File: src/rtl/adc128s_pkg.sv
// Shared widths, channel map and helpers for the ADC128S SPI converter model.
// Optional dithering is enabled with the ADC128S_DITHER_EN macro.
package adc128s_pkg;

   localparam int unsigned FRAME_W = 16;
   localparam int unsigned DATA_W  = 12;
   localparam int unsigned CH_W    = 3;
   localparam int unsigned CNT_W   = 5;
   localparam int unsigned LFSR_W  = 16;

   // Channel address field position inside a received frame
   localparam int unsigned CH_MSB = 13;
   localparam int unsigned CH_LSB = 11;

   typedef logic [CH_W-1:0] ch_t;

   localparam ch_t CH_LFT   = 3'd0;
   localparam ch_t CH_RGHT  = 3'd4;
   localparam ch_t CH_STEER = 3'd5;
   localparam ch_t CH_BATT  = 3'd6;

   localparam logic [DATA_W-1:0] UNUSED_VAL = 12'h000;
   localparam logic [CNT_W-1:0]  FRAME_BITS = 5'd16;
   localparam logic [LFSR_W-1:0] LFSR_SEED  = 16'hACE1;

   // One step of the 16-bit Fibonacci LFSR, taps 16,15,13,4
   function automatic logic [LFSR_W-1:0] lfsr_step(input logic [LFSR_W-1:0] s);
      return {s[LFSR_W-2:0], s[15] ^ s[14] ^ s[12] ^ s[3]};
   endfunction

endpackage

File: src/rtl/adc_spi_sync.sv
// Two-flop synchronisers for the SPI pins plus edge pulses on the synchronised
// SS_n and SCLK. Pulses are combinational (_c) from the registered copies.
module adc_spi_sync
   import adc128s_pkg::*;
(
   input  logic clk,
   input  logic rst,
   input  logic SS_n,
   input  logic SCLK,
   input  logic MOSI,
   output logic ss_n_s,
   output logic mosi_s,
   output logic ss_fall_c,
   output logic ss_rise_c,
   output logic sclk_rise_c
);

   logic ss_meta;
   logic ss_prev;
   logic sclk_meta;
   logic sclk_sync;
   logic sclk_prev;
   logic mosi_meta;

   // Flops reset to the idle bus state so no spurious edge follows reset
   always_ff @(posedge clk) begin
      if (rst) begin
         ss_meta   <= 1'b1;
         ss_n_s    <= 1'b1;
         ss_prev   <= 1'b1;
         sclk_meta <= 1'b1;
         sclk_sync <= 1'b1;
         sclk_prev <= 1'b1;
         mosi_meta <= 1'b0;
         mosi_s    <= 1'b0;
      end else begin
         ss_meta   <= SS_n;
         ss_n_s    <= ss_meta;
         ss_prev   <= ss_n_s;
         sclk_meta <= SCLK;
         sclk_sync <= sclk_meta;
         sclk_prev <= sclk_sync;
         mosi_meta <= MOSI;
         mosi_s    <= mosi_meta;
      end
   end

   assign ss_fall_c   =  ss_prev   & ~ss_n_s;
   assign ss_rise_c   = ~ss_prev   &  ss_n_s;
   assign sclk_rise_c = ~sclk_prev &  sclk_sync;

endmodule

File: config.mk
export PLATFORM = asap7
export DESIGN_NAME = adc_spi_sync
export DESIGN_NICKNAME = d
export VERILOG_FILES = /design/src/rtl/adc128s_pkg.sv /design/src/rtl/adc_spi_sync.sv
export SDC_FILE = /design/constraint.sdc
export NUM_CORES = 1
export LEC_CHECK = 0
export ABC_AREA = 0
export BUFFER_PORTS_ARGS = -buffer_cell BUFx2_ASAP7_75t_R
export CAP_MARGIN = 20
export CELL_PAD_IN_SITES_DETAIL_PLACEMENT = 0
export CELL_PAD_IN_SITES_GLOBAL_PLACEMENT = 1
export CORE_AREA = 1 1 5.1 5.3
export CORNER = TC
export DETAILED_ROUTE_END_ITERATION = 6
export DIE_AREA = 0 0 6.1 6.3
export PLACE_DENSITY = 0.58
export SKIP_CTS_REPAIR_TIMING = 1
export SYNTH_ARGS = -nofsm -noshare
export SYNTH_HDL_FRONTEND = slang
export SYNTH_SLANG_ARGS = --single-unit
File: constraint.sdc
# times in ps, capacitances in fF
create_clock -name clk -period 280 [get_ports clk]
set_input_delay 28 -clock clk [delete_from_list [all_inputs] [get_ports clk]]
set_output_delay 28 -clock clk [all_outputs]
set_load 1 [all_outputs]
==> impl_metrics.csv, run 1 <==
group,metric,value,unit
sta,period_minus_slack,179,ps
global_routing,grt_use_total,1.69,%
routing,count_of_tritonroute_iterations_in_the_first_routing_pass,1,
clock_network,clock_sink_count,8,
global_routing,grt_pass1_vias,201,
clock_network,clock_latency,37,ps
sta,final_hold_viol_count,0,
placement,gpl.final_weighted_congestion,0.474,
critical_path,combined_buffer_and_inverter_count_along_the_critical_path,2,
final_layout,most_used_cells_in_the_layout_excluding_fill_and_tap_cells,"12 x BUFx2, 8 x DFFHQNx1, 4 x NAND2x1",
routing,drt_drc_violations_left,0,
job,drv.max_cap_violation_count,0,
critical_path,crit_family,"flip-flops",
outcome,result_of_the_run,"finished clean",
final_layout,nNetsFinal,42,
sta,final.setup.tns,0,ps
routing,detail_route.wl_per_cell,0.615,um
floorplanning,design.portCount,10,
yosys,synthCells,23,
floorplanning,dieWidth,6.10,um
critical_path,timing.critical_path.from_type,"flip-flop",
placement,detailedPlace.worstSlack,142,ps
routing,via_per_inst,2.98,
floorplanning,fp.dieH,6.30,um
clock_network,path_clk_slew,15,ps
yosys,number_of_warnings_issued_by_yosys,1,
sta,rsz0062_at_grt,"no",
critical_path,timing.critical_path.required,252,ps
sta,final_setup_vio_count,0,
floorplanning,placement_rows,15,
critical_path,timing.critical_path.arrival,151,ps
global_routing,grt_max_degree,6,
clock_network,cts_max_level,1,
power,pwr_density_cell,11400,nW/um2
sta,relSlewSlack,88.5,%
routing,drt_iter0_drc,0,
clock_network,cts_buffers,3,
clock_network,cts-root-buf,"BUFx2",
final_layout,antenna_cells,0,
yosys,ys_ff_latch,8,
worst_hold_path,holdCritPathClass,"in -> reg",
sta,max_freq,5580,MHz
final_layout,leading_cell_type_in_the_layout_fill_and_taps_excluded,"BUFx2",
final_layout,drive_gt1_share,54.3,%
routing,drt-total-wl,40,um
placement,number_of_buffer_cells_added_on_primary_ports,9,
critical_path,worstPathMaxFanout,3,
sta,finClkSkew,1.61,ps
clock_network,clock_tree.buffer_depth,2,
routing,routed-via-count,194,
yosys,synthesis.area_per_instance,0.162,um2
power,worst_ir_drop_vdd,1.75,mV
final_layout,area_delta_synth_final,47.1,%
yosys,synth_cell_type_count,9,
critical_path,worstSetupPathType,"reg -> out",
critical_path,worst_path_largest_cell_delay,63,ps
floorplanning,dieArea,38.4,um2
critical_path,critPathSlowestCell,"DFFHQNx1",
yosys,synth_fp_nets,28,
power,p_leak,4.40,nW
routing,final_antenna_net_count,0,
floorplanning,initial_core_utilization,22.7,%
global_routing,global_route_wire_length_before_repair,70,um
sta,final_min_period_over_clock_period,64.0,%
critical_path,path_cells,"INVx3 -> AND2x4 -> BUFx2",
sta,tightest_slew,36.9,ps
global_routing,globalRouteOverflowTotal,0,
clock_network,clock_tree_from_tritoncts,"done",
sta,slew_viol_final,0,
floorplanning,core_area,16.4,um2
yosys,mappedNetlistArea,3.72,um2
sta,setup_slack,101,ps
yosys,ys_seq_area_share,62.7,%
critical_path,crit_path_end_kind,"primary output",
## metrics by stage
step           hold WS [ps]  util, %  area, um2  total power, W  std cells
4_1_cts                8.54     33.3       5.47       0.0000629         65
6_report               8.99     33.3       5.47       0.0000624         65
2_1_floorplan          23.5        -       3.72       0.0000397         23
3_5_place_dp           46.0     32.0       5.25       0.0000420         62
5_1_grt                6.93     33.3       5.47       0.0000644         65
3_3_place_gp           45.8     32.0       5.25       0.0000419         62
## layer usage
| layer | wire [um] | global-route usage, % | up-vias | part of all wire, % |
|---|---|---|---|---|
| M1 | - | - | 89 | - |
| M2 | 12 | 2.16 | 83 | 30 |
| M3 | 12 | 1.95 | 16 | 30 |
| M4 | 13 | 3.21 | 6 | 33 |
| M5 | 1 | 1.63 | 0 | 2.5 |
| M6 | 0 | 0 | 0 | 0 |
| M7 | 0 | 0 | - | 0 |
## power by group
part           switching (W)   total [W]  internal, W
Clock              0.0000106   0.0000215    0.0000109
Combinational     0.00000207  0.00000516   0.00000309
Sequential       0.000000740   0.0000358    0.0000351
Total              0.0000134   0.0000624    0.0000491
## Yosys cell counts
| cell type | number | area share, % |
|---|---|---|
| DFFHQNx1 | 8 | 63 |
| INVx4 | 1 | 2.4 |
| NAND2x1 | 4 | 9.4 |
| AND2x4 | 2 | 7.8 |
| NOR2x1 | 2 | 4.7 |
| INVx3 | 1 | 2.0 |
| INVx1 | 2 | 2.4 |
| OR2x4 | 2 | 6.3 |
| AND2x2 | 1 | 2.4 |
## state kept, by name (all words and copies together), names as in the netlist
register and flops:
sclk_meta 1, sclk_prev 1, mosi_s 1, ss_n_s 1
sclk_sync 1, ss_meta 1, ss_prev 1, mosi_meta 1
## worst paths after layout
check             startpoint        end  slack, ps  depth (start not counted)
setup / recovery      ss_n_s  ss_rise_c        101                          3
hold / removal           rst     mosi_s          9                          2
setup reg to reg      ss_n_s    ss_prev        188                          1
hold reg to reg    sclk_meta  sclk_sync         45                          1
## cell families after synthesis
family | Yosys count | share of synthesized area [%]
simple gates | 11 | 30.6
flops | 8 | 62.7
buf+inv | 4 | 6.67
## final cells by class
| type | instances | area [um2] |
|---|---|---|
| clock buffer | 3 | 0.219 |
| fill | 88 | 10.9 |
| inverter | 4 | 0.248 |
| multi-input combinational | 11 | 1.14 |
| sequential | 8 | 2.33 |
| tap | 30 | 0.875 |
| timing repair buffer | 9 | 0.656 |
Note: power is estimated with default switching activity, not from simulation.
==> inputs of run 2 (changes only) <==
Clock period 280 ps to 184 ps, I/O delays scaled along.
==> run 2 against run 1 <==
Flip-flop and latch count unchanged. Clock skew grew 0.11 ps. Non-clock buffer count up 2. Via count up 9.3%. Worst setup slack got worse by 86 ps. First-iteration DRC count unchanged. Largest power group unchanged.
==> impl_metrics.csv, run 2 (synthesis results as in run 1) <==
group,metric,value,unit
routing,drt_iter0_drc,0,
worst_hold_path,holdCritPathClass,"in -> reg",
critical_path,timing.critical_path.arrival,151,ps
sta,period_minus_slack,170,ps
sta,slew_viol_final,0,
final_layout,area_delta_synth_final,51.0,%
clock_network,cts_max_level,1,
critical_path,timing.rr.end,"ss_prev",
outcome,result_of_the_run,"finished clean",
sta,hold-worst-slack,12.8,ps
sta,finClkSkew,1.72,ps
floorplanning,core_area,16.4,um2
routing,detailroute.wirelength.m4,12,um
global_routing,grt_use_total,1.81,%
critical_path,worstPathMaxFanout,3,
clock_network,cts_buffers,3,
power,power,0.0000958,W
critical_path,timing.critical_path.from_type,"flip-flop",
critical_path,startpoint_of_the_lowest_slack_register_to_register_path,"ss_n_s",
global_routing,groute.layer.m4.usage,2.75,%
placement,detailedPlacementHpwl,35.9,um
sta,final_min_period_over_clock_period,92.2,%
final_layout,utilization,34.2,%
routing,drt_drc_violations_left,0,
global_routing,global_route_wire_length_before_repair,76,um
final_layout,most_used_cells_in_the_layout_excluding_fill_and_tap_cells,"14 x BUFx2, 8 x DFFHQNx1, 4 x NAND2x1",
critical_path,worstSetupPathType,"reg -> out",
routing,wirelength_m2,14,um
critical_path,timing.critical_path.required,166,ps
sta,final_hold_viol_count,0,
global_routing,grt_use_m2,2.57,%
global_routing,grt_max_degree,6,
critical_path,ff2ff_path_depth,1,
placement,number_of_buffer_cells_added_on_primary_ports,9,
floorplanning,placement_rows,15,
sta,relSlewSlack,88.5,%
placement,gpl.final_weighted_congestion,0.474,
job,drv.max_cap_violation_count,0,
clock_network,clock_latency,37,ps
worst_hold_path,whs_path_depth,2,
floorplanning,dieArea,38.4,um2
clock_network,clock_tree.buffer_depth,2,
floorplanning,dieWidth,6.10,um
routing,routed-via-count,212,
routing,count_of_tritonroute_iterations_in_the_first_routing_pass,1,
global_routing,grt_pass1_vias,222,
clock_network,clock_tree_from_tritoncts,"done",
worst_hold_path,hold_end,"ss_meta",
global_routing,globalRouteOverflowTotal,0,
power,p_leak,4.54,nW
power,pwr_density_cell,17100,nW/um2
sta,tightest_slew,36.7,ps
global_routing,grt_use_m3,2.20,%
routing,final_antenna_net_count,0,
sta,final_setup_vio_count,0,
final_layout,n_fill_cell,90,
sta,max_freq,5890,MHz
routing,detailroute.wirelength.m3,12,um
final_layout,leading_cell_type_in_the_layout_fill_and_taps_excluded,"BUFx2",
routing,via_per_inst,3.16,
critical_path,r2r_setup_slack,92,ps
floorplanning,design.portCount,10,
sta,rsz0062_at_grt,"no",
final_layout,area.sequential,2.33,um2
power,worst_ir_drop_vdd,2.63,mV
critical_path,crit_path_end_kind,"primary output",
clock_network,path_clk_slew,14,ps
clock_network,cts-root-buf,"BUFx2",
floorplanning,fp.dieH,6.30,um
floorplanning,initial_core_utilization,22.7,%
final_layout,antenna_cells,0,
worst_hold_path,hold_path.startpoint,"SS_n",
final_layout,drive_gt1_share,56.8,%
global_routing,grt_busiest_layer,"M4",
routing,detail_route.wl_per_cell,0.627,um
final_layout,nNetsFinal,44,
final_layout,multi_input_area,1.14,um2
clock_network,clock_sink_count,8,
routing,drt-total-wl,42,um
sta,final.setup.tns,0,ps
==> run 2: changes by cell type in the layout (fill, tap and decap cells not counted) <==
cell and change:
BUFx2 +2
==> run 2: worst max-delay path by stage <==
stage,to,from,slack [ps],depth (start not counted)
finish,ss_rise_c,ss_n_s,14,3
detailed placement,ss_rise_c,ss_n_s,55,3
floorplan,ss_rise_c,ss_n_s,73,2
global route,ss_rise_c,ss_n_s,9,3
global placement,ss_rise_c,ss_n_s,56,3
CTS,ss_rise_c,ss_n_s,13,3
==> run 2: cell type report <==
class	count	share of cell area, %
inverter	4	4.42
timing repair buffer	11	14.3
clock buffer	3	3.90
sequential	8	41.6
multi-input combinational	11	20.3
tap	30	15.6
==> run 2: critical path: stages, from the launching register on <==
cell and delay [ps]:
DFFHQNx1 62, INVx3 13, AND2x4 20, BUFx2 18
==> run 2: metrics by stage <==
stage	setup slack, ps	std cells	cell area (um2)
2_1_floorplan	73.3	23	3.72
3_3_place_gp	55.7	62	5.25
3_5_place_dp	55.3	62	5.25
4_1_cts	13.0	65	5.47
5_1_grt	8.73	67	5.61
6_report	14.3	67	5.61
==> run 2: metal layers <==
| metal | vias up | part of all wire, % |
|---|---|---|
| M7 | - | 0 |
| M6 | 0 | 0 |
| M5 | 0 | 4.8 |
| M4 | 6 | 29 |
| M3 | 16 | 29 |
| M2 | 97 | 33 |
| M1 | 93 | - |
==> run 2: report_power, final <==
| group | internal (W) | total [W] | leakage [nW] | switching [W] |
|---|---|---|---|---|
| registers | 0.0000533 | 0.0000545 | 1.77 | 0.00000112 |
| logic | 0.00000524 | 0.00000856 | 2.56 | 0.00000331 |
| clock network | 0.0000166 | 0.0000327 | 0.205 | 0.0000161 |
| total | 0.0000752 | 0.0000958 | 4.54 | 0.0000205 |
